The PDK used here is IHP SG13G2 with a modified .lib file: the timing, capacitance and power values were changed, while the .lef, .gds and wire RC files are unchanged. All results below are for the modified .lib, and differ from what the original PDK gives.

### config.mk
export PLATFORM = ihp-sg13g2
export DESIGN_NAME = key_conditioner
export DESIGN_NICKNAME = d
export VERILOG_FILES = /design/src/rtl/safe_pkg.sv /design/src/rtl/key_lane.sv /design/src/rtl/key_conditioner.sv
export SDC_FILE = /design/constraint.sdc
export NUM_CORES = 1
export LEC_CHECK = 0
export ABC_AREA = 1
export BUFFER_PORTS_ARGS = -buffer_cell sg13g2_buf_4
export CAP_MARGIN = 20
export CORE_MARGIN = 25
export CORE_UTILIZATION = 55
export CTS_BUF_LIST = sg13g2_buf_4 sg13g2_buf_8 sg13g2_buf_16
export DETAILED_ROUTE_END_ITERATION = 12
export LIB_FILES = /design/modified/sg13g2_stdcell_typ_1p20V_25C.lib
export PLACE_DENSITY_LB_ADDON = 0.15
export SYNTH_ARGS = -nofsm -noshare
export SYNTH_HDL_FRONTEND = slang
export SYNTH_SLANG_ARGS = --single-unit
export TNS_END_PERCENT = 10
### constraint.sdc
create_clock -name clk -period 1.29 [get_ports clk]
set_clock_uncertainty 0.1 [all_clocks]
set_input_delay 0.0645 -clock clk [delete_from_list [all_inputs] [get_ports clk]]
set_output_delay 0.0645 -clock clk [all_outputs]
set_load 0.01 [all_outputs]
### src/rtl/safe_pkg.sv
// Shared constants for the safe front end.
// Lane indices, clock rate and default key timing.
package safe_pkg;

  localparam int KEY_RESET = 0;
  localparam int KEY_ENTER = 1;

  localparam int CLK_HZ = 50_000_000;

  localparam int DEF_N_KEYS          = 2;
  localparam int DEF_DEBOUNCE_CYCLES = 1_000_000;
  localparam int DEF_HOLD_CYCLES     = 50_000_000;

endpackage

### src/rtl/key_lane.sv
// One pushbutton lane: 2-FF sync, debounce, hold timer.
// Emits a clean level plus press/release/hold pulses.
module key_lane
  import safe_pkg::*;
#(
  parameter int DEBOUNCE_CYCLES = DEF_DEBOUNCE_CYCLES,
  parameter int HOLD_CYCLES     = DEF_HOLD_CYCLES
) (
  input  logic clk,
  input  logic RESETN,
  input  logic key_n_raw_i,
  output logic key_level_o,
  output logic press_pulse_o,
  output logic release_pulse_o,
  output logic hold_pulse_o
);

  localparam int DB_W = $clog2(DEBOUNCE_CYCLES);
  localparam int HD_W = $clog2(HOLD_CYCLES + 1);

  localparam logic [DB_W-1:0] DB_LAST =
    DB_W'(DEBOUNCE_CYCLES - 1);
  localparam logic [HD_W-1:0] HD_MAX =
    HD_W'(HOLD_CYCLES);
  localparam logic [HD_W-1:0] HD_LAST =
    HD_W'(HOLD_CYCLES - 1);

  logic            sync1_q, sync2_q;
  logic            stable_q, stable_d;
  logic [DB_W-1:0] db_q, db_d;
  logic [HD_W-1:0] hold_q, hold_d;
  logic            press_q, press_d;
  logic            rel_q, rel_d;
  logic            holdp_q, holdp_d;
  logic            s;

  assign s = ~sync2_q;

  // Debounce and hold next-state; a release always wins over hold.
  always_comb begin
    stable_d = stable_q;
    db_d     = db_q;
    hold_d   = hold_q;
    press_d  = 1'b0;
    rel_d    = 1'b0;
    holdp_d  = 1'b0;
    if (s == stable_q) begin
      db_d = '0;
    end else if (db_q == DB_LAST) begin
      stable_d = s;
      db_d     = '0;
      press_d  = s;
      rel_d    = ~s;
    end else begin
      db_d = db_q + DB_W'(1);
    end
    if (rel_d) begin
      hold_d = '0;
    end else if (stable_q && hold_q != HD_MAX) begin
      hold_d  = hold_q + HD_W'(1);
      holdp_d = (hold_q == HD_LAST);
    end
  end

  // State and output flops; reset forces the released state.
  always_ff @(posedge clk) begin
    if (!RESETN) begin
      sync1_q  <= 1'b1;
      sync2_q  <= 1'b1;
      stable_q <= 1'b0;
      db_q     <= '0;
      hold_q   <= '0;
      press_q  <= 1'b0;
      rel_q    <= 1'b0;
      holdp_q  <= 1'b0;
    end else begin
      sync1_q  <= key_n_raw_i;
      sync2_q  <= sync1_q;
      stable_q <= stable_d;
      db_q     <= db_d;
      hold_q   <= hold_d;
      press_q  <= press_d;
      rel_q    <= rel_d;
      holdp_q  <= holdp_d;
    end
  end

  assign key_level_o     = stable_q;
  assign press_pulse_o   = press_q;
  assign release_pulse_o = rel_q;
  assign hold_pulse_o    = holdp_q;

endmodule

### src/rtl/key_conditioner.sv
// Pushbutton front end: one independent key_lane per key.
// Only wiring lives here; all timing is inside key_lane.
module key_conditioner
  import safe_pkg::*;
#(
  parameter int N_KEYS          = DEF_N_KEYS,
  parameter int DEBOUNCE_CYCLES = DEF_DEBOUNCE_CYCLES,
  parameter int HOLD_CYCLES     = DEF_HOLD_CYCLES
) (
  input  logic              clk,
  input  logic              RESETN,
  input  logic [N_KEYS-1:0] key_n_raw,
  output logic [N_KEYS-1:0] key_level,
  output logic [N_KEYS-1:0] press_pulse,
  output logic [N_KEYS-1:0] release_pulse,
  output logic [N_KEYS-1:0] hold_pulse
);

  for (genvar g = 0; g < N_KEYS; g++) begin : g_lane
    key_lane #(
      .DEBOUNCE_CYCLES (DEBOUNCE_CYCLES),
      .HOLD_CYCLES     (HOLD_CYCLES)
    ) u_lane (
      .clk             (clk),
      .RESETN          (RESETN),
      .key_n_raw_i     (key_n_raw[g]),
      .key_level_o     (key_level[g]),
      .press_pulse_o   (press_pulse[g]),
      .release_pulse_o (release_pulse[g]),
      .hold_pulse_o    (hold_pulse[g])
    );
  end

endmodule

### ihp-sg13g2_excerpts/config.mk
# From ihp-sg13g2/config.mk (excerpt)
# The design's config.mk overrides what is set with ?=.
export DONT_USE_CELLS += \
sg13g2_lgcp_1 \
sg13g2_sighold \
sg13g2_slgcp_1 \
sg13g2_dfrbp_2
export IO_PLACER_V ?= Metal2
export IO_PLACER_H ?= Metal3
export MIN_ROUTING_LAYER    ?= Metal2
export MAX_ROUTING_LAYER    ?= Metal5
### ihp-sg13g2_excerpts/tech.lef
# From ihp-sg13g2/lef/sg13g2_tech.lef (excerpt)
LAYER Metal2
  TYPE ROUTING ;
  DIRECTION VERTICAL ;
  PITCH 0.48 ;
  WIDTH 0.20 ;
END Metal2
LAYER Metal3
  TYPE ROUTING ;
  DIRECTION HORIZONTAL ;
  PITCH 0.42 ;
  WIDTH 0.20 ;
END Metal3
LAYER Metal4
  TYPE ROUTING ;
  DIRECTION VERTICAL ;
  PITCH 0.48 ;
  WIDTH 0.20 ;
END Metal4
LAYER Metal5
  TYPE ROUTING ;
  DIRECTION HORIZONTAL ;
  PITCH 0.42 ;
  WIDTH 0.20 ;
END Metal5
# From ihp-sg13g2/lef/sg13g2_stdcell.lef (excerpt)
SITE CoreSite
  CLASS CORE ;
  SIZE 0.48 BY 3.78 ;
END CoreSite
### ihp-sg13g2_excerpts/setRC.tcl
# From ihp-sg13g2/setRC.tcl (excerpt)
# Resistance in kohm and capacitance in pF, per um of wire. Final timing uses extracted values instead.
set_layer_rc -layer Metal2 -resistance 2.53519E-03 -capacitance 1.69121E-04
set_layer_rc -layer Metal3 -resistance 1.54329E-03 -capacitance 1.82832E-04
set_layer_rc -layer Metal4 -resistance 6.31424E-04 -capacitance 1.66454E-04
set_layer_rc -layer Metal5 -resistance 6.84051E-04 -capacitance 8.57431E-05
set_wire_rc -signal -resistance 2.07259E-03 -capacitance 1.73072E-04
set_wire_rc -clock -resistance 2.48603E-03 -capacitance 1.44812E-04
### ihp-sg13g2_excerpts/modified/cells.lib
/* modified .lib (not the original values) */
/* An excerpt, not the whole library; the values are the modified ones that the flow read. It holds,
   for a selection of cell families, the type with the most instances after synthesis of the first
   run. Some cells of the worst setup path after layout of the first run are included. Delay tables
   are given for some arcs of that path, cut to the rows and columns near its slews and loads.
   Further tables are examples, with their first few index points only. Everything else is left out.
   */
/* /design/modified/sg13g2_stdcell_typ_1p20V_25C.lib (modified) */
library (sg13g2_stdcell_typ_1p20V_25C) {
  delay_model : table_lookup;
  capacitive_load_unit (1,pf);
  leakage_power_unit : "1pW";
  time_unit : "1ns";
  voltage_unit : "1V";
  input_threshold_pct_fall : 50;
  input_threshold_pct_rise : 50;
  nom_voltage : 1.2;
  output_threshold_pct_fall : 50;
  output_threshold_pct_rise : 50;
  slew_lower_threshold_pct_fall : 20;
  slew_lower_threshold_pct_rise : 20;
  slew_upper_threshold_pct_fall : 80;
  slew_upper_threshold_pct_rise : 80;
  power_lut_template (POWER_7x7ds1) {
    variable_1 : input_transition_time;
    variable_2 : total_output_net_capacitance;
  }
  lu_table_template (TIMING_DELAY_7x7ds1) {
    variable_1 : input_net_transition;
    variable_2 : total_output_net_capacitance;
  }
  power_lut_template (passive_POWER_7x1ds1) {
    variable_1 : input_transition_time;
  }
  cell (sg13g2_a21oi_1) {
    area : 9.072;
    cell_leakage_power : 46.9356;
    pin (Y) {
      direction : "output";
      function : "!((A1*A2)+B1)";
      timing () {
        related_pin : "A1";
        timing_sense : negative_unate;
        timing_type : combinational;
        cell_rise (TIMING_DELAY_7x7ds1) {
          index_1 ("0.0186, 0.0966");
          index_2 ("0.001, 0.0234, 0.039");
          values ( \
            "0.0267388, 0.101861, 0.15318", \
            "0.0414092, 0.120362, 0.171923" \
          );
        }
      }
    }
    pin (A1) {
      direction : "input";
      capacitance : 0.00367698;
    }
    pin (A2) {
      direction : "input";
      capacitance : 0.00372038;
    }
    pin (B1) {
      direction : "input";
      capacitance : 0.00351151;
    }
  }
  cell (sg13g2_and2_1) {
    area : 9.072;
    cell_leakage_power : 104.584;
    pin (X) {
      direction : "output";
      function : "(A*B)";
      timing () {
        related_pin : "A";
        timing_sense : positive_unate;
        timing_type : combinational;
        cell_rise (TIMING_DELAY_7x7ds1) {
          index_1 ("0.0186, 0.0966, 0.174");
          index_2 ("0.001, 0.0234");
          values ( \
            "0.0503861, 0.102662", \
            "0.0748503, 0.127866", \
            "0.0909044, 0.144548" \
          );
        }
      }
    }
    pin (A) {
      direction : "input";
      capacitance : 0.00244086;
    }
    pin (B) {
      direction : "input";
      capacitance : 0.00243468;
    }
  }
  cell (sg13g2_buf_1) {
    area : 7.2576;
    cell_leakage_power : 43.0236;
    pin (X) {
      direction : "output";
      function : "A";
      timing () {
        related_pin : "A";
        timing_sense : positive_unate;
        timing_type : combinational;
        cell_rise (TIMING_DELAY_7x7ds1) {
          index_1 ("0.0186, 0.0966, 0.174");
          index_2 ("0.001, 0.0234");
          values ( \
            "0.0278325, 0.0645764", \
            "0.0464656, 0.0835677", \
            "0.0581213, 0.0956362" \
          );
        }
      }
    }
    pin (A) {
      direction : "input";
      capacitance : 0.00287451;
    }
  }
  cell (sg13g2_dfrbpq_1) {
    area : 48.9888;
    cell_leakage_power : 311.415;
    pin (Q) {
      direction : "output";
      function : "IQ";
      timing () {
        related_pin : "CLK";
        timing_sense : non_unate;
        timing_type : rising_edge;
        cell_rise (TIMING_DELAY_7x7ds1) {
          index_1 ("0.0186, 0.0966");
          index_2 ("0.001, 0.0234, 0.039");
          values ( \
            "0.0828454, 0.117425, 0.140382", \
            "0.102758, 0.137642, 0.160661" \
          );
        }
      }
    }
    pin (CLK) {
      direction : "input";
      capacitance : 0.00246502;
      internal_power () {
        rise_power (passive_POWER_7x1ds1) {
          index_1 ("0.0186, 0.0966, 0.174");
          values ( \
            "0.00695948, 0.00671611, 0.00673275" \
          );
        }
      }
    }
    pin (D) {
      direction : "input";
      capacitance : 0.00126346;
    }
    pin (RESET_B) {
      direction : "input";
      capacitance : 0.00452713;
    }
    ff (IQ,IQN) {
      clear : "RESET_B'";
      clocked_on : "CLK";
      next_state : "D";
    }
  }
  cell (sg13g2_inv_1) {
    area : 5.4432;
    cell_leakage_power : 29.6115;
    pin (Y) {
      direction : "output";
      function : "!(A)";
      timing () {
        related_pin : "A";
        timing_sense : negative_unate;
        timing_type : combinational;
        cell_rise (TIMING_DELAY_7x7ds1) {
          index_1 ("0.0186, 0.0966");
          index_2 ("0.001, 0.0234, 0.039");
          values ( \
            "0.0164518, 0.0679175, 0.10251", \
            "0.0318667, 0.101903, 0.137874" \
          );
        }
      }
      internal_power () {
        related_pin : "A";
        rise_power (POWER_7x7ds1) {
          index_1 ("0.0186, 0.0966, 0.174");
          index_2 ("0.001, 0.0234");
          values ( \
            "0.000911022, 0.00117152", \
            "0.000910752, 0.00102651", \
            "0.00102084, 0.00099309" \
          );
        }
      }
    }
    pin (A) {
      direction : "input";
      capacitance : 0.00278143;
    }
  }
  cell (sg13g2_nand2_1) {
    area : 7.2576;
    cell_leakage_power : 38.9979;
    pin (Y) {
      direction : "output";
      function : "!(A*B)";
    }
    pin (A) {
      direction : "input";
      capacitance : 0.00253962;
    }
    pin (B) {
      direction : "input";
      capacitance : 0.00262075;
    }
  }
  cell (sg13g2_nand2_2) {
    area : 10.8864;
    pin (Y) {
      direction : "output";
      function : "!(A*B)";
      timing () {
        related_pin : "A";
        timing_sense : negative_unate;
        timing_type : combinational;
        cell_fall (TIMING_DELAY_7x7ds1) {
          index_1 ("0.0186, 0.0966");
          index_2 ("0.001, 0.0468");
          values ( \
            "0.0188761, 0.0873712", \
            "0.0330917, 0.115522" \
          );
        }
      }
    }
    pin (A) {
      direction : "input";
      capacitance : 0.00492063;
    }
    pin (B) {
      direction : "input";
      capacitance : 0.00502755;
    }
  }
  cell (sg13g2_nand3_1) {
    area : 9.072;
    pin (Y) {
      direction : "output";
      function : "!(A*B*C)";
      timing () {
        related_pin : "A";
        timing_sense : negative_unate;
        timing_type : combinational;
        cell_fall (TIMING_DELAY_7x7ds1) {
          index_1 ("0.0186, 0.0966, 0.174");
          index_2 ("0.001, 0.0234, 0.039");
          values ( \
            "0.0298721, 0.122565, 0.185848", \
            "0.047206, 0.147615, 0.211258", \
            "0.0582306, 0.171584, 0.236486" \
          );
        }
      }
    }
    pin (A) {
      direction : "input";
      capacitance : 0.0025342;
    }
    pin (B) {
      direction : "input";
      capacitance : 0.00264835;
    }
    pin (C) {
      direction : "input";
      capacitance : 0.00262167;
    }
  }
  cell (sg13g2_nor2_1) {
    area : 7.2576;
    cell_leakage_power : 48.0956;
    pin (Y) {
      direction : "output";
      function : "!(A+B)";
      internal_power () {
        related_pin : "B";
        rise_power (POWER_7x7ds1) {
          index_1 ("0.0186, 0.0966, 0.174");
          index_2 ("0.001, 0.0234, 0.039");
          values ( \
            "0.00135263, 0.00160562, 0.00160714", \
            "0.00130212, 0.00145224, 0.00147375", \
            "0.00139542, 0.00143885, 0.00145038" \
          );
        }
      }
    }
    pin (A) {
      direction : "input";
      capacitance : 0.00273661;
    }
    pin (B) {
      direction : "input";
      capacitance : 0.00262715;
    }
  }
  cell (sg13g2_nor3_2) {
    area : 16.3296;
    pin (Y) {
      direction : "output";
      function : "!(A+B+C)";
      timing () {
        related_pin : "B";
        timing_sense : negative_unate;
        timing_type : combinational;
        cell_fall (TIMING_DELAY_7x7ds1) {
          index_1 ("0.0186, 0.0966");
          index_2 ("0.001, 0.0468");
          values ( \
            "0.0140379, 0.0426804", \
            "0.0286267, 0.0679909" \
          );
        }
      }
      timing () {
        related_pin : "C";
        timing_sense : negative_unate;
        timing_type : combinational;
        cell_rise (TIMING_DELAY_7x7ds1) {
          index_1 ("0.0186, 0.0966, 0.174");
          index_2 ("0.001, 0.0468");
          values ( \
            "0.0250009, 0.136904", \
            "0.0375448, 0.152733", \
            "0.0452472, 0.169262" \
          );
        }
      }
    }
    pin (A) {
      direction : "input";
      capacitance : 0.00518372;
    }
    pin (B) {
      direction : "input";
      capacitance : 0.00517662;
    }
    pin (C) {
      direction : "input";
      capacitance : 0.00501466;
    }
  }
  cell (sg13g2_nor4_1) {
    area : 10.8864;
    pin (Y) {
      direction : "output";
      function : "!(A+B+C+D)";
      timing () {
        related_pin : "D";
        timing_sense : negative_unate;
        timing_type : combinational;
        cell_rise (TIMING_DELAY_7x7ds1) {
          index_1 ("0.0966, 0.174, 0.3294");
          index_2 ("0.001, 0.0234");
          values ( \
            "0.0516998, 0.197726", \
            "0.061958, 0.212361", \
            "0.0768037, 0.243504" \
          );
        }
      }
    }
    pin (A) {
      direction : "input";
      capacitance : 0.00268807;
    }
    pin (B) {
      direction : "input";
      capacitance : 0.0027027;
    }
    pin (C) {
      direction : "input";
      capacitance : 0.0026751;
    }
    pin (D) {
      direction : "input";
      capacitance : 0.00254933;
    }
  }
  cell (sg13g2_nor4_2) {
    area : 21.7728;
    pin (Y) {
      direction : "output";
      function : "!(A+B+C+D)";
      timing () {
        related_pin : "D";
        timing_sense : negative_unate;
        timing_type : combinational;
        cell_rise (TIMING_DELAY_7x7ds1) {
          index_1 ("0.0186, 0.0966, 0.174");
          index_2 ("0.001, 0.0468, 0.078");
          values ( \
            "0.0336236, 0.183554, 0.283298", \
            "0.0467301, 0.197387, 0.297516", \
            "0.0563814, 0.212131, 0.312164" \
          );
        }
      }
    }
    pin (A) {
      direction : "input";
      capacitance : 0.00518299;
    }
    pin (B) {
      direction : "input";
      capacitance : 0.00514544;
    }
    pin (C) {
      direction : "input";
      capacitance : 0.00510485;
    }
    pin (D) {
      direction : "input";
      capacitance : 0.00498057;
    }
  }
  cell (sg13g2_o21ai_1) {
    area : 9.072;
    cell_leakage_power : 62.0536;
    pin (Y) {
      direction : "output";
      function : "!((A1+A2)*B1)";
      timing () {
        related_pin : "A1";
        timing_sense : negative_unate;
        timing_type : combinational;
        cell_rise (TIMING_DELAY_7x7ds1) {
          index_1 ("0.0186, 0.0966");
          index_2 ("0.001, 0.0234, 0.039");
          values ( \
            "0.0474575, 0.158775, 0.234999", \
            "0.0676973, 0.181783, 0.258207" \
          );
        }
      }
    }
    pin (A1) {
      direction : "input";
      capacitance : 0.00380985;
    }
    pin (A2) {
      direction : "input";
      capacitance : 0.00377488;
    }
    pin (B1) {
      direction : "input";
      capacitance : 0.00362688;
    }
  }
  cell (sg13g2_or2_1) {
    area : 9.072;
    cell_leakage_power : 48.2559;
    pin (X) {
      direction : "output";
      function : "(A+B)";
      timing () {
        related_pin : "A";
        timing_sense : positive_unate;
        timing_type : combinational;
        cell_rise (TIMING_DELAY_7x7ds1) {
          index_1 ("0.0186, 0.0966, 0.174");
          index_2 ("0.001, 0.0234, 0.039");
          values ( \
            "0.0462207, 0.10032, 0.135935", \
            "0.0766949, 0.131223, 0.166881", \
            "0.0963475, 0.151588, 0.187213" \
          );
        }
      }
    }
    pin (A) {
      direction : "input";
      capacitance : 0.002765;
    }
    pin (B) {
      direction : "input";
      capacitance : 0.00257277;
    }
  }
  cell (sg13g2_tiehi) {
    area : 7.2576;
    cell_leakage_power : 23.2264;
    pin (L_HI) {
      direction : "output";
      function : "1";
    }
  }
  cell (sg13g2_xor2_1) {
    area : 14.5152;
    cell_leakage_power : 140.461;
    pin (X) {
      direction : "output";
      function : "(A^B)";
      timing () {
        related_pin : "A";
        timing_sense : non_unate;
        timing_type : combinational;
        cell_rise (TIMING_DELAY_7x7ds1) {
          index_1 ("0.0186, 0.0966, 0.174");
          index_2 ("0.001, 0.0234");
          values ( \
            "0.0311249, 0.101054", \
            "0.04629, 0.118597", \
            "0.0555705, 0.133364" \
          );
        }
      }
    }
    pin (A) {
      direction : "input";
      capacitance : 0.0063198;
    }
    pin (B) {
      direction : "input";
      capacitance : 0.00564917;
    }
  }
}
Results with the modified .lib:
After elaboration in Yosys (flattened, before gate mapping)
Cells that the tools add are included.
{"block": "op_classes", "add_sub_neg": 4, "bitwise_logic": 9, "n_eq_ne": 8, "n_reduce_logical": 12, "mux": 4}
{"operator": "$add A26 B1 Y26 const B", "n": 2}
{"operator": "$eq A26 B26 Y1 const B", "n": 2}
{"operator": "$ne A26 B26 Y1 const B", "n": 2}
{"operator": "$add A20 B1 Y20 const B", "n": 2}
{"operator": "$eq A20 B20 Y1 const B", "n": 2}
{"operator": "$reduce_or A3 Y1", "n": 6}
{"operator": "$not A1 Y1", "n": 9}
{"operator": "$mux W1", "n": 4}
{"operator": "$reduce_and A2 Y1", "n": 2}
{"operator": "$reduce_or A2 Y1", "n": 2}
{"operator": "$eq A1 B1 Y1", "n": 2}
{"operator": "$logic_and A1 B1 Y1", "n": 2}
{"block": "totals", "input_bits": 4, "reg_bits": 104, "output_inout_bits": 8, "word_cells": 53}

Depth between registers and ports, before layout
Gate-level depths: netlist of the first run.
{"block": "logic_depth", "word_depth": 4, "mapped_depth": 14, "mapped_depth_nobuf": 14}

Hierarchy
Synthesis of the first run repeated with hierarchy kept, for this count alone.
{"block": "unflattened", "hier_cells": 574, "hier_area_um2": 8955.9}
{"module": "key_lane", "area_per_inst_um2": 4477.9, "seq_area_each_um2": 2547.4, "cells_each": 287, "instances": 2}

Least setup slack after synthesis of the first run
No wires, ideal clock.
{"block": "synth_path", "path_type": "register -> register", "start": "register g_lane[1].u_lane.db_q[2]", "end": "register g_lane[1].u_lane.db_q[19]", "setup_time_ns": 0.062, "n_path_buf": 2, "t_arrival_ns": 0.734, "synth_period_minus_slack_ns": 0.896, "path_slack_ns": 0.394, "t_required_ns": 1.128, "path_stages_with_launch": 12, "path_cell_list": "dfrbpq_1 inv_8 nor3_2 nand3_1 buf_4 nor4_2 nand3_1 nor4_2 nand3_1 buf_4 nor4_1 nor3_2"}
{"block": "synth_via", "elab_chain_cells": 2, "elab_cells_between_ends": 3, "cone_classes": "1 x add/sub; 1 x eq/ne; 1 x reduce/logical"}
{"item": "from (decl)", "line_no": "key_lane.sv:30", "rtl": "logic [DB_W-1:0] db_q, db_d;"}
{"item": "from (signal assigned)", "line_no": "key_lane.sv:71", "rtl": "db_q <= '0;"}
{"item": "from (signal assigned)", "line_no": "key_lane.sv:80", "rtl": "db_q <= db_d;"}
{"item": "parallel branches: the longest is 2 deep, another holds $add A20 B1 Y20"}
Parallel ways; which one is timed is not known.
A chain may end at the register's enable or synchronous reset.

Final worst setup path of the first run
{"block": "layout_path", "start": "register g_lane[0].u_lane.db_q[0]", "end": "register g_lane[0].u_lane.db_q[19]"}
{"block": "layout_via", "elab_chain_cells": 2, "elab_cells_between_ends": 3, "cone_classes": "1 x add/sub; 1 x eq/ne; 1 x reduce/logical"}
{"item": "from (decl)", "line_no": "key_lane.sv:30"}
{"item": "from (signal assigned)", "line_no": "key_lane.sv:71"}
{"item": "from (signal assigned)", "line_no": "key_lane.sv:80"}
{"item": "parallel branches: the longest is 2 deep, another holds $add A20 B1 Y20"}
Parallel ways; which one is timed is not known.

Use of the excerpt's cells after synthesis of the first run
{"cell_type": "nor2_1", "n": 123, "area_um2": 892.7}
{"cell_type": "dfrbpq_1", "n": 104, "area_um2": 5094.8}
{"cell_type": "inv_1", "n": 102, "area_um2": 555.2}
{"cell_type": "nand2_1", "n": 29, "area_um2": 210.5}
{"cell_type": "nor4_1", "n": 24, "area_um2": 261.3}
{"cell_type": "buf_1", "n": 19, "area_um2": 137.9}
{"cell_type": "nor3_2", "n": 10, "area_um2": 163.3}
{"cell_type": "nand3_1", "n": 10, "area_um2": 90.7}
{"cell_type": "nand2_2", "n": 6, "area_um2": 65.3}
{"cell_type": "nor4_2", "n": 4, "area_um2": 87.1}
{"cell_type": "a21oi_1", "n": 4, "area_um2": 36.3}
{"cell_type": "and2_1", "n": 4, "area_um2": 36.3}
{"cell_type": "xor2_1", "n": 1, "area_um2": 14.5}
{"cell_type": "o21ai_1", "n": 1, "area_um2": 9.1}
{"cell_type": "or2_1", "n": 1, "area_um2": 9.1}
{"cell_type": "tiehi", "n": 1, "area_um2": 7.3}
{"cell_type": "other types (11)", "n": 154, "area_um2": 1489.6}
{"cell_type": "total", "n": 597, "area_um2": 9160.9}

Worst setup path after layout of the first run, arc by arc
Loads are pin plus wire capacitance. Wire resistance can move a delay away from a plain table lookup.
{"block": "layout_launch", "path_type": "register -> register", "launch_clk_at_ns": 0.2705}
{"cell_type": "dfrbpq_1", "arc": "CLK->Q", "edges": "rise->rise", "input_wire_delay_ns": 0.0000, "in_slew_ns": 0.0173, "load_cap_pF": 0.0144, "arc_delay_ns": 0.1032}
{"cell_type": "nand2_2", "arc": "A->Y", "edges": "rise->fall", "input_wire_delay_ns": 0.0001, "in_slew_ns": 0.0355, "load_cap_pF": 0.0131, "arc_delay_ns": 0.0408}
{"cell_type": "nor3_2", "arc": "C->Y", "edges": "fall->rise", "input_wire_delay_ns": 0.0001, "in_slew_ns": 0.0350, "load_cap_pF": 0.0162, "arc_delay_ns": 0.0649}
{"cell_type": "nand3_1", "arc": "A->Y", "edges": "rise->fall", "input_wire_delay_ns": 0.0003, "in_slew_ns": 0.0717, "load_cap_pF": 0.0241, "arc_delay_ns": 0.1422}
{"cell_type": "nor4_2", "arc": "D->Y", "edges": "fall->rise", "input_wire_delay_ns": 0.0003, "in_slew_ns": 0.1463, "load_cap_pF": 0.0152, "arc_delay_ns": 0.1005}
{"cell_type": "nand3_1", "arc": "A->Y", "edges": "rise->fall", "input_wire_delay_ns": 0.0003, "in_slew_ns": 0.1033, "load_cap_pF": 0.0178, "arc_delay_ns": 0.1243}
{"cell_type": "nor4_2", "arc": "D->Y", "edges": "fall->rise", "input_wire_delay_ns": 0.0003, "in_slew_ns": 0.1172, "load_cap_pF": 0.0131, "arc_delay_ns": 0.0896}
{"cell_type": "nand3_1", "arc": "A->Y", "edges": "rise->fall", "input_wire_delay_ns": 0.0001, "in_slew_ns": 0.0933, "load_cap_pF": 0.0253, "arc_delay_ns": 0.1541}
{"cell_type": "nor4_1", "arc": "D->Y", "edges": "fall->rise", "input_wire_delay_ns": 0.0003, "in_slew_ns": 0.1533, "load_cap_pF": 0.0059, "arc_delay_ns": 0.0920}
{"cell_type": "nor3_2", "arc": "B->Y", "edges": "rise->fall", "input_wire_delay_ns": 0.0000, "in_slew_ns": 0.0916, "load_cap_pF": 0.0038, "arc_delay_ns": 0.0301}
{"block": "layout_capture", "t_arrival_ns": 1.2139, "t_required_ns": 1.4008, "path_slack_ns": 0.1869}

Results with the modified .lib:
==> flow_metrics.py, run 1 <==
metrics = {
    "worst_setup_path": {
        "reg2reg_to": "g_lane[0].u_lane.db_q[19]$_SDFF_PP0_",
        "crit_buf_inv": 0,
        "crit_start": "g_lane[0].u_lane.db_q[0]$_SDFF_PP0_",
        "cp_common_cell": "nand3_1",
        "worst-setup-path-type": "reg -> reg",
        "reg2regPathDepth": 9,
        "crit_slowest_cell": "nand3_1",
        "crit_family": "simple AND/OR/NAND/NOR gates",
        "crit_required_ps": 1400,
        "worstPathArrival_ps": 1210,
        "path_max_fanout": 6,
        "path_cells": "nand2_2, nor3_2, nand3_1, nor4_2, nand3_1, nor4_2, nand3_1, nor4_1, nor3_2",
        "crit_cells": 9,
        "r2r-start": "g_lane[0].u_lane.db_q[0]$_SDFF_PP0_",
        "crit_end": "g_lane[0].u_lane.db_q[19]$_SDFF_PP0_",
        "reg2reg_slack_ps": 190,
        "critPathMaxStageDelay_ps": 150,
        "cp-start-kind": "flip-flop",
        "crit_path_end_kind": "flip-flop",
    },
    "die": {
        "ioPinCount": 12,
        "die_w_um": 179.1,
        "nWellTaps": 0,
        "fp.dieArea_sq_mm": 0.03206,
        "die_h_um": 179.1,
        "start_util": 0.5730,
        "core_area_sq_mm": 0.01599,
        "rows": 33,
    },
    "sta": {
        "tightestPinTransition_ps": 225.8,
        "timing.setup.tns_ps": 0,
        "rsz0062_at_grt": "false",
        "drv_fanout": 1,
        "fin_crit_sh": 0.8551,
        "hold_viol": 0,
        "period_needed_ps": 1103,
        "max_slew_margin": 0.9099,
        "final_max_slew_viol_count": 0,
        "finalSetupViolCount": 0,
        "fmax_mhz": 906.5,
    },
    "placement": {
        "dpl.hpwl_um": 9290,
        "gp_congestion": 0.4914,
        "post_dp_cell_area_sq_mm": 0.009959,
        "port_buffers": 11,
    },
    "finish": {
        "drive_gt1_frac": 0.07640,
        "antenna_cells": 0,
        "fin_area_sq_mm": 0.01087,
        "fin_nets": 731,
        "mostFrequentLayoutCells": "123 x nor2_1, 110 x inv_1, 106 x nor3_1",
        "final_common_cell": "nor2_1",
        "area_growth_pct": 18.70,
    },
    "power_and_ir_drop": {
        "power_frac_seq": 0.505,
        "power.ir.vdd_worst_mv": 16.13,
        "switching_share": 0.1853,
        "p_sw_mw": 1.012,
        "p_leak_nw": 163.6,
        "p_int_mw": 4.451,
        "pwr-share-comb": 0.015,
        "p_per_area_mw_per_mm2": 502.4,
        "clock_power_share": 0.479,
    },
    "synthesis": {
        "ys_seq_elements": 104,
        "yosysSeqAreaShare": 0.5561,
        "netlist.top_cell.by_area": "dfrbpq_1",
        "synthCells": 597,
        "yosysTopAreaCellShare": 0.5561,
        "synth.area.top_cells": "dfrbpq_1 56%, nor3_1 10%, nor2_1 9.7%, inv_1 6.1%, nor4_1 2.9%",
        "yosysUniqueCellTypes": 27,
        "yosys_warnings": 1,
        "syn-mean-instance-area_sq_um": 15.34,
        "synth_area_sq_mm": 0.009161,
    },
    "drt": {
        "wl_metal2_um": 7115,
        "wl_um": 12320,
        "drt-initial-drc-count": 257,
        "drt_first_pass_iters": 4,
        "ant_nets": 0,
        "routed_via_density": 5.263,
        "num_vias": 3858,
        "wl_metal3_um": 4988,
        "metal4_wirelength_um": 216,
        "drt-wirelength-per-cell_um": 16.81,
        "drc": 0,
    },
    "run_status": {
        "outcome": "complete, but fails checks",
        "violations": "max-fanout violations",
    },
    "global_route": {
        "antenna_found_initial": 0,
        "grt_pass1_wl_um": 21390,
        "grt_max_degree": 17,
        "grt_pass1_vias": 3930,
        "track_usage": 0.05632,
        "grt-ovfl-total": 0,
    },
    "clocking": {
        "cts_max_path_buffers": 2,
        "cts_setup_buffers": 0,
        "cts_buffers": 17,
        "cts_tree": "done",
        "clock-root-buffer": "buf_4",
        "cts-htree-levels": 4,
        "cts.reportedPaths.clkPinSlew_ps": 20,
        "worst_skew_pair.late_latency_ps": 280,
        "cts.sinks": 104,
    },
    "worst_hold_path": {
        "hp-class": "in -> reg",
        "hold_depth": 4,
    },
    "run": {
        "maxCapViolCount": 0,
    },
}
stage by stage:
step                std cells  hold WS (ps)  utilization  worst slack, ps  power, mW
finish                    733         15.73       0.6802            186.9      5.463
global placement          700         31.76       0.6230            243.8      2.839
floorplan                 700         22.44            -            394.1      2.825
CTS                       733         8.502       0.6802            172.0      5.510
detailed placement        700         34.62       0.6230            168.7      2.840
global route              733         15.89       0.6802            59.68      5.639
synth_stat cells (all sizes together):
cell,instances
nor2,128
nor3,116
dfrbpq,104
inv,103
nand2,35
nor4,28
buf,23
nand4,13
nor2b,12
nand3,10
nand2b,8
a21oi,4
and2,4
a221oi,2
nand3b,2
and3,1
o21ai,1
or2,1
tiehi,1
xor2,1
registers in the layout, summed over array words and instances, names as in the netlist:
register,cells
g_lane.u_lane.hold_q,52
g_lane.u_lane.db_q,40
g_lane.u_lane.hold_pulse_o,2
g_lane.u_lane.key_level_o,2
g_lane.u_lane.press_pulse_o,2
g_lane.u_lane.release_pulse_o,2
g_lane.u_lane.sync1_q,2
g_lane.u_lane.sync2_q,2
worst reg2reg max path, delay by kind of cell (launching register included):
| family | cells | stage delay [ps] |
|---|---|---|
| and+or+nand+nor | 9 | 820 |
| DFF | 1 | 100 |
cells by family (layout without fill, tap and decap cells):
family	count (synthesis)	after routing	synth area share
compound gates	7	7	0.008120
simple gates	358	358	0.3494
xor+xnor	1	1	0.001584
flops	104	104	0.5561
other cells	1	104	0.0007922
buf+inv	126	159	0.08398
layer usage:
metal	up-vias	global-route usage	share of wire
Metal1	2163	-	-
Metal2	1635	0.1478	0.58
Metal3	60	0.08451	0.40
Metal4	0	0.0001430	0.018
Metal5	-	0	0
what timing repair did:
action,in CTS,in global routing
hold endpoints to repair,66,0
resized for setup,0,0
hold buffers,8,0
power by group through the flow:
stage / sequential (mW) / clock (mW) / combinational [mW]
6_report: 2.76 / 2.62 / 0.0845
3_3_place_gp: 2.77 / 0 / 0.0646
4_1_cts: 2.76 / 2.67 / 0.0794
3_5_place_dp: 2.77 / 0 / 0.0657
5_1_grt: 2.76 / 2.78 / 0.0975
2_1_floorplan: 2.77 / 0 / 0.0509
worst min-delay path by stage:
stage / to / start / slack (ps)
6_report: g_lane[0].u_lane.key_level_o$_SDFFE_PN0P_ / RESETN / 20
3_3_place_gp: g_lane[1].u_lane.db_q[0]$_SDFF_PP0_ / g_lane[1].u_lane.db_q[0]$_SDFF_PP0_ / 30
2_1_floorplan: g_lane[0].u_lane.sync1_q$_SDFF_PN1_ / key_n_raw[0] / 20
5_1_grt: g_lane[0].u_lane.key_level_o$_SDFFE_PN0P_ / RESETN / 20
3_5_place_dp: g_lane[1].u_lane.db_q[0]$_SDFF_PP0_ / g_lane[1].u_lane.db_q[0]$_SDFF_PP0_ / 30
4_1_cts: g_lane[1].u_lane.key_level_o$_SDFFE_PN0P_ / RESETN / 9
area by class of cell:
class | count | area, sq um
Inverter | 103 | 573.4
Sequential cell | 104 | 5095
Fill cell | 784 | 5113
Timing Repair Buffer | 31 | 377.4
Clock inverter | 8 | 43.55
Multi-Input combinational cell | 366 | 3290
Clock buffer | 17 | 740.3
Tie cell | 104 | 754.8
Power figures use the tool's default switching activity.
==> run 2: changes to the inputs <==
--- a/config.mk
+++ b/config.mk
@@ -9,7 +9,7 @@
 export BUFFER_PORTS_ARGS = -buffer_cell sg13g2_buf_4
 export CAP_MARGIN = 20
 export CORE_MARGIN = 25
-export CORE_UTILIZATION = 55
+export CORE_UTILIZATION = 27
 export CTS_BUF_LIST = sg13g2_buf_4 sg13g2_buf_8 sg13g2_buf_16
 export DETAILED_ROUTE_END_ITERATION = 12
 export LIB_FILES = /design/modified/sg13g2_stdcell_typ_1p20V_25C.lib
Results with the modified .lib:
==> run 2 against run 1 <==
  * The flow still finishes with violations (max-fanout violations)
  * Global-route usage fell by 2.3 points
  * Combinational power down 7.1%
  * Wire length grew 3.3%
  * Fmax rose by 1.4%
  * Clock power up 2%
  * Design area decreased by 0.43%
  * Critical endpoint is now g_lane[1].u_lane.db_q[16]$_SDFF_PP0_
==> flow_metrics.py, run 2 (synthesized netlist as in run 1, its figures left out) <==
metrics = {
    "worst_setup_path": {
        "critPathMaxStageDelay_ps": 160,
        "path_max_fanout": 5,
        "worstPathArrival_ps": 1090,
        "crit_start": "g_lane[1].u_lane.db_q[2]$_SDFF_PP0_",
        "reg2regPathDepth": 10,
        "crit_path_end_kind": "flip-flop",
        "reg2reg_slack_ps": 200,
        "r2r-start": "g_lane[1].u_lane.db_q[2]$_SDFF_PP0_",
        "path_cells": "inv_8, nor3_2, nand3_1, nor4_2, nand3_1, nor4_2, nand3_1, inv_1, nor2_1, nor3_1",
        "cp_common_cell": "nand3_1",
        "reg2reg_to": "g_lane[1].u_lane.db_q[16]$_SDFF_PP0_",
        "crit_required_ps": 1300,
        "worst-setup-path-type": "reg -> reg",
        "crit_end": "g_lane[1].u_lane.db_q[16]$_SDFF_PP0_",
        "crit_slowest_cell": "nand3_1",
        "cp-start-kind": "flip-flop",
    },
    "power_and_ir_drop": {
        "p_leak_nw": 590.5,
        "p_sw_mw": 1.074,
        "switching_share": 0.1945,
        "p_int_mw": 4.446,
        "p_per_area_mw_per_mm2": 509.9,
        "pwr-share-comb": 0.014,
        "power_mw": 5.521,
        "power.ir.vdd_worst_mv": 9.158,
        "clock_power_share": 0.486,
        "power_frac_seq": 0.500,
    },
    "placement": {
        "dpl.hpwl_um": 9702,
        "gp_congestion": 0.4640,
        "dpl.cell_count": 699,
        "place_ws_ps": 192.9,
        "port_buffers": 11,
    },
    "run_status": {
        "violations": "max-fanout violations",
        "outcome": "complete, but fails checks",
    },
    "drt": {
        "drt_first_pass_iters": 4,
        "drt-initial-drc-count": 112,
        "routed_via_density": 5.176,
        "drt-wirelength-per-cell_um": 17.47,
        "wl_um": 12730,
        "num_vias": 3773,
        "ant_nets": 0,
        "drc": 0,
    },
    "die": {
        "start_util": 0.2754,
        "fp.dieArea_sq_mm": 0.05485,
        "rows": 48,
        "ioPinCount": 12,
        "die_h_um": 234.2,
        "nWellTaps": 0,
        "die_w_um": 234.2,
        "core_area_sq_mm": 0.03327,
    },
    "global_route": {
        "grt_pass1_vias": 3963,
        "track_usage": 0.03338,
        "grt-ovfl-total": 0,
        "grt_pass1_wl_um": 21610,
        "grt_max_degree": 17,
        "antenna_found_initial": 0,
    },
    "finish": {
        "largest_reg_flops": 52,
        "fill_cells": 2210,
        "reg.largest.list": "g_lane.u_lane.hold_q x52, g_lane.u_lane.db_q x40",
        "final_common_cell": "nor2_1",
        "fin_nets": 727,
        "layout.cells.non_filler": 729,
        "regMostFlops": "g_lane.u_lane.hold_q",
        "drive_gt1_frac": 0.07682,
        "antenna_cells": 0,
        "mostFrequentLayoutCells": "123 x nor2_1, 110 x inv_1, 106 x nor3_1",
        "area_growth_pct": 18.18,
    },
    "sta": {
        "drv_fanout": 1,
        "tightestPinTransition_ps": 187.8,
        "max_slew_margin": 0.9251,
        "finalSetupViolCount": 0,
        "fin_crit_sh": 0.8430,
        "timing.setup.tns_ps": 0,
        "period_needed_ps": 1087,
        "fmax_mhz": 919.5,
        "hold_viol": 0,
        "fin_ws_ps": 202.5,
        "rsz0062_at_grt": "false",
        "final_max_slew_viol_count": 0,
    },
    "clocking": {
        "cts-htree-levels": 4,
        "cts_buffers": 17,
        "cts_resized": 0,
        "cts_tree": "done",
        "cts_max_path_buffers": 2,
        "clock-root-buffer": "buf_8",
        "cts.sinks": 104,
        "cts.reportedPaths.clkPinSlew_ps": 10,
        "worst_skew_pair.late_latency_ps": 180,
    },
    "run": {
        "maxCapViolCount": 0,
    },
    "worst_hold_path": {
        "hold_depth": 1,
        "hp-class": "reg -> reg",
    },
}
==> run 2: worst max-delay path: cells and delay by family, from the launching register on <==
family	cells	cell delay, ps
and+or+nand+nor	8	730
buffers and inverters	2	80
DFF	1	120
==> run 2: timing repair <==
| action | CTS | global route |
|---|---|---|
| endpoints found under the hold margin | 23 | 0 |
| hold buffers | 5 | 0 |
| setup buffers | 0 | 0 |
==> run 2: cell type report <==
class | instances | area [sq um] | area share
sequential | 104 | 5095 | 0.4706
clock inverter | 8 | 43.55 | 0.004022
clock buffer | 17 | 749.3 | 0.06921
tie | 104 | 754.8 | 0.06972
inverter | 103 | 573.4 | 0.05296
multi-input combinational | 366 | 3290 | 0.3038
timing repair buffer | 27 | 321.1 | 0.02966
==> run 2: routing by layer <==
| metal | GRT usage | share of wire | vias to the layer above | wire length, um |
|---|---|---|---|---|
| Metal5 | 0 | 0 | - | 0 |
| Metal4 | 0 | 0.0035 | 0 | 44 |
| Metal3 | 0.05587 | 0.43 | 16 | 5493 |
| Metal2 | 0.08007 | 0.57 | 1594 | 7196 |
| Metal1 | - | - | 2163 | - |
==> run 2: power groups by stage <==
stage	Sequential, mW	Clock [mW]	Combinational [mW]
4_1_cts	2.76	2.77	0.0768
2_1_floorplan	2.77	0	0.0509
5_1_grt	2.76	2.89	0.0943
3_5_place_dp	2.77	0	0.0679
6_report	2.76	2.68	0.0785
3_3_place_gp	2.77	0	0.0679
==> run 2: worst min-delay path by stage <==
stage / slack [ps] / start / end
3_5_place_dp: 40 / g_lane[0].u_lane.db_q[0]$_SDFF_PP0_ / g_lane[0].u_lane.db_q[0]$_SDFF_PP0_
3_3_place_gp: 30 / g_lane[0].u_lane.db_q[0]$_SDFF_PP0_ / g_lane[0].u_lane.db_q[0]$_SDFF_PP0_
2_1_floorplan: 20 / key_n_raw[0] / g_lane[0].u_lane.sync1_q$_SDFF_PN1_
4_1_cts: 40 / g_lane[0].u_lane.db_q[0]$_SDFF_PP0_ / g_lane[0].u_lane.db_q[0]$_SDFF_PP0_
5_1_grt: 40 / g_lane[0].u_lane.db_q[0]$_SDFF_PP0_ / g_lane[0].u_lane.db_q[0]$_SDFF_PP0_
6_report: 40 / g_lane[0].u_lane.db_q[0]$_SDFF_PP0_ / g_lane[0].u_lane.db_q[0]$_SDFF_PP0_
==> run 2: through the flow <==
stage / hold WS [ps] / utilization / area (sq um)
4_1_cts: 38.22 / 0.3254 / 10830
3_3_place_gp: 32.22 / 0.2991 / 9952
2_1_floorplan: 22.44 / - / 9908
6_report: 36.17 / 0.3254 / 10830
3_5_place_dp: 35.48 / 0.2991 / 9952
5_1_grt: 40.81 / 0.3254 / 10830
==> run 3: changes to the inputs <==
==> constraint.sdc (replaced) <==
create_clock -name clk -period 1.1 [get_ports clk]
set_clock_uncertainty 0.1 [all_clocks]
set_input_delay 0.055 -clock clk [delete_from_list [all_inputs] [get_ports clk]]
set_output_delay 0.055 -clock clk [all_outputs]
set_load 0.01 [all_outputs]
Results with the modified .lib:
==> run 3 against run 2 <==
  * The flow still finishes with violations (max-fanout violations)
  * Combinational power increased by 18%
  * Non-clock buffer count is 5 higher
  * Fmax rose by 8.5%
  * Critical path depth fell by 1
  * Clock power grew 17%
  * Highest routed layer unchanged
==> flow_metrics.py, run 3 (synthesized netlist as in run 1, its figures left out) <==
metrics = {
    "sta": {
        "final_max_slew_viol_count": 0,
        "rsz0062_at_grt": "true",
        "fin_ws_ps": 98.01,
        "fin_crit_sh": 0.9109,
        "drv_fanout": 1,
        "fmax_mhz": 998.0,
        "hold-worst-slack_ps": 34.20,
        "tightestPinTransition_ps": 182.4,
        "finalSetupViolCount": 0,
        "period_needed_ps": 1002,
        "max_slew_margin": 0.9273,
        "hold_viol": 0,
    },
    "drt": {
        "drt_first_pass_iters": 4,
        "wl_um": 12620,
        "ant_nets": 0,
        "routed_via_density": 5.095,
        "num_vias": 3740,
        "drt-wirelength-per-cell_um": 17.19,
        "drc": 0,
        "drt-initial-drc-count": 179,
    },
    "power_and_ir_drop": {
        "power.ir.vdd_worst_mv": 8.238,
        "p_sw_mw": 1.242,
        "clock_power_share": 0.484,
        "power_frac_seq": 0.502,
        "switching_share": 0.1924,
        "p_per_area_mw_per_mm2": 593.8,
        "p_int_mw": 5.214,
        "p_leak_nw": 587.8,
        "pwr-share-comb": 0.014,
    },
    "worst_hold_path": {
        "hold_depth": 1,
        "hp-class": "reg -> reg",
    },
    "worst_setup_path": {
        "crit_required_ps": 1120,
        "reg2regPathDepth": 9,
        "worstPathArrival_ps": 1020,
        "cp-start-kind": "flip-flop",
        "reg2reg_slack_ps": 100,
        "path_max_fanout": 5,
        "worst-setup-path-type": "reg -> reg",
        "crit_path_end_kind": "flip-flop",
    },
    "clocking": {
        "cts-htree-levels": 4,
        "cts_max_path_buffers": 2,
        "cts.sinks": 104,
        "cts.reportedPaths.clkPinSlew_ps": 20,
        "cts_tree": "done",
        "clock-root-buffer": "buf_8",
        "worst_skew_pair.late_latency_ps": 180,
        "cts_buffers": 17,
    },
    "finish": {
        "antenna_cells": 0,
        "fill_cells": 2213,
        "fin_util": 0.3269,
        "regMostFlops": "g_lane.u_lane.hold_q",
        "area_growth_pct": 18.72,
        "largest_reg_flops": 52,
        "mostFrequentLayoutCells": "123 x nor2_1, 110 x inv_1, 106 x nor3_1",
        "fin_nets": 732,
        "reg.largest.list": "g_lane.u_lane.hold_q x52, g_lane.u_lane.db_q x40",
        "final_common_cell": "nor2_1",
        "drive_gt1_frac": 0.07902,
    },
    "die": {
        "rows": 48,
        "fp.dieArea_sq_mm": 0.05485,
        "die_w_um": 234.2,
        "nWellTaps": 0,
        "core_area_sq_mm": 0.03327,
        "start_util": 0.2754,
        "ioPinCount": 12,
        "die_h_um": 234.2,
    },
    "placement": {
        "dpl.hpwl_um": 9624,
        "gp_congestion": 0.4640,
        "place_ws_ps": 86.50,
        "port_buffers": 11,
    },
    "global_route": {
        "antenna_found_initial": 0,
        "grt_pass1_wl_um": 21770,
        "track_usage": 0.03331,
        "grt_pass1_vias": 3874,
        "grt-ovfl-total": 0,
        "grt_max_degree": 17,
    },
    "run_status": {
        "outcome": "complete, but fails checks",
        "violations": "max-fanout violations",
    },
    "run": {
        "maxCapViolCount": 0,
    },
}
## run 3: cell types whose count changed in the layout (fill, tap and decap cells not counted), sizes merged
cell  delta
buf      +5
## run 3: metrics by stage
| stage | total power, mW | instances | instance area [sq um] | TNS (ps) |
|---|---|---|---|---|
| 5_1_grt | 6.733 | 734 | 10880 | -81.15 |
| 3_3_place_gp | 3.333 | 703 | 9981 | 0 |
| 3_5_place_dp | 3.334 | 703 | 9981 | 0 |
| 2_1_floorplan | 3.313 | 700 | 9908 | 0 |
| 4_1_cts | 6.570 | 733 | 10860 | 0 |
| 6_report | 6.457 | 734 | 10880 | 0 |
## run 3: critical path, cell delays in order, from the launching register on
cell,delay [ps]
dfrbpq_1,100
nand2_2,40
nor3_2,60
nand3_1,80
nor4_2,80
nand3_1,110
nor4_2,90
nand3_1,160
nor4_1,100
nor3_2,30
## run 3: final timing paths
kind	start	endpoint
min	g_lane[0].u_lane.db_q[0]$_SDFF_PP0_	g_lane[0].u_lane.db_q[0]$_SDFF_PP0_
max	g_lane[0].u_lane.db_q[0]$_SDFF_PP0_	g_lane[0].u_lane.db_q[19]$_SDFF_PP0_
min reg2reg	g_lane[0].u_lane.db_q[0]$_SDFF_PP0_	g_lane[0].u_lane.db_q[0]$_SDFF_PP0_
max reg2reg	g_lane[0].u_lane.db_q[0]$_SDFF_PP0_	g_lane[0].u_lane.db_q[19]$_SDFF_PP0_
## run 3: repair_timing
action / in CTS / in global routing
endpoints found under the hold margin: 17 / 0
setup buffers: 0 / 1
hold buffers: 5 / 0
resized for setup: 0 / 1
endpoints found under the setup margin: 0 / 6
## run 3: power by group through the flow
stage	Clock (mW)	Sequential (mW)	Combinational, mW
floorplan	0	3.25	0.0596
global placement	0	3.25	0.0798
detailed placement	0	3.25	0.0803
CTS	3.24	3.24	0.0907
global route	3.39	3.24	0.110
finish	3.13	3.24	0.0929
## run 3: cell type report
type	instances	area (sq um)	area share
Multi-Input combinational cell	366	3300	0.3035
Inverter	103	573.4	0.05272
Clock inverter	8	43.55	0.004004
Sequential cell	104	5095	0.4685
Clock buffer	17	749.3	0.06890
Tie cell	104	754.8	0.06940
Timing Repair Buffer	32	359.3	0.03303
## run 3: routing by layer
layer / GRT usage / vias to the layer above / wire length (um)
Metal2: 0.08118 / 1552 / 7091
Metal4: 0 / 0 / 21
Metal5: 0 / - / 0
Metal1: - / 2180 / -
Metal3: 0.05475 / 8 / 5502
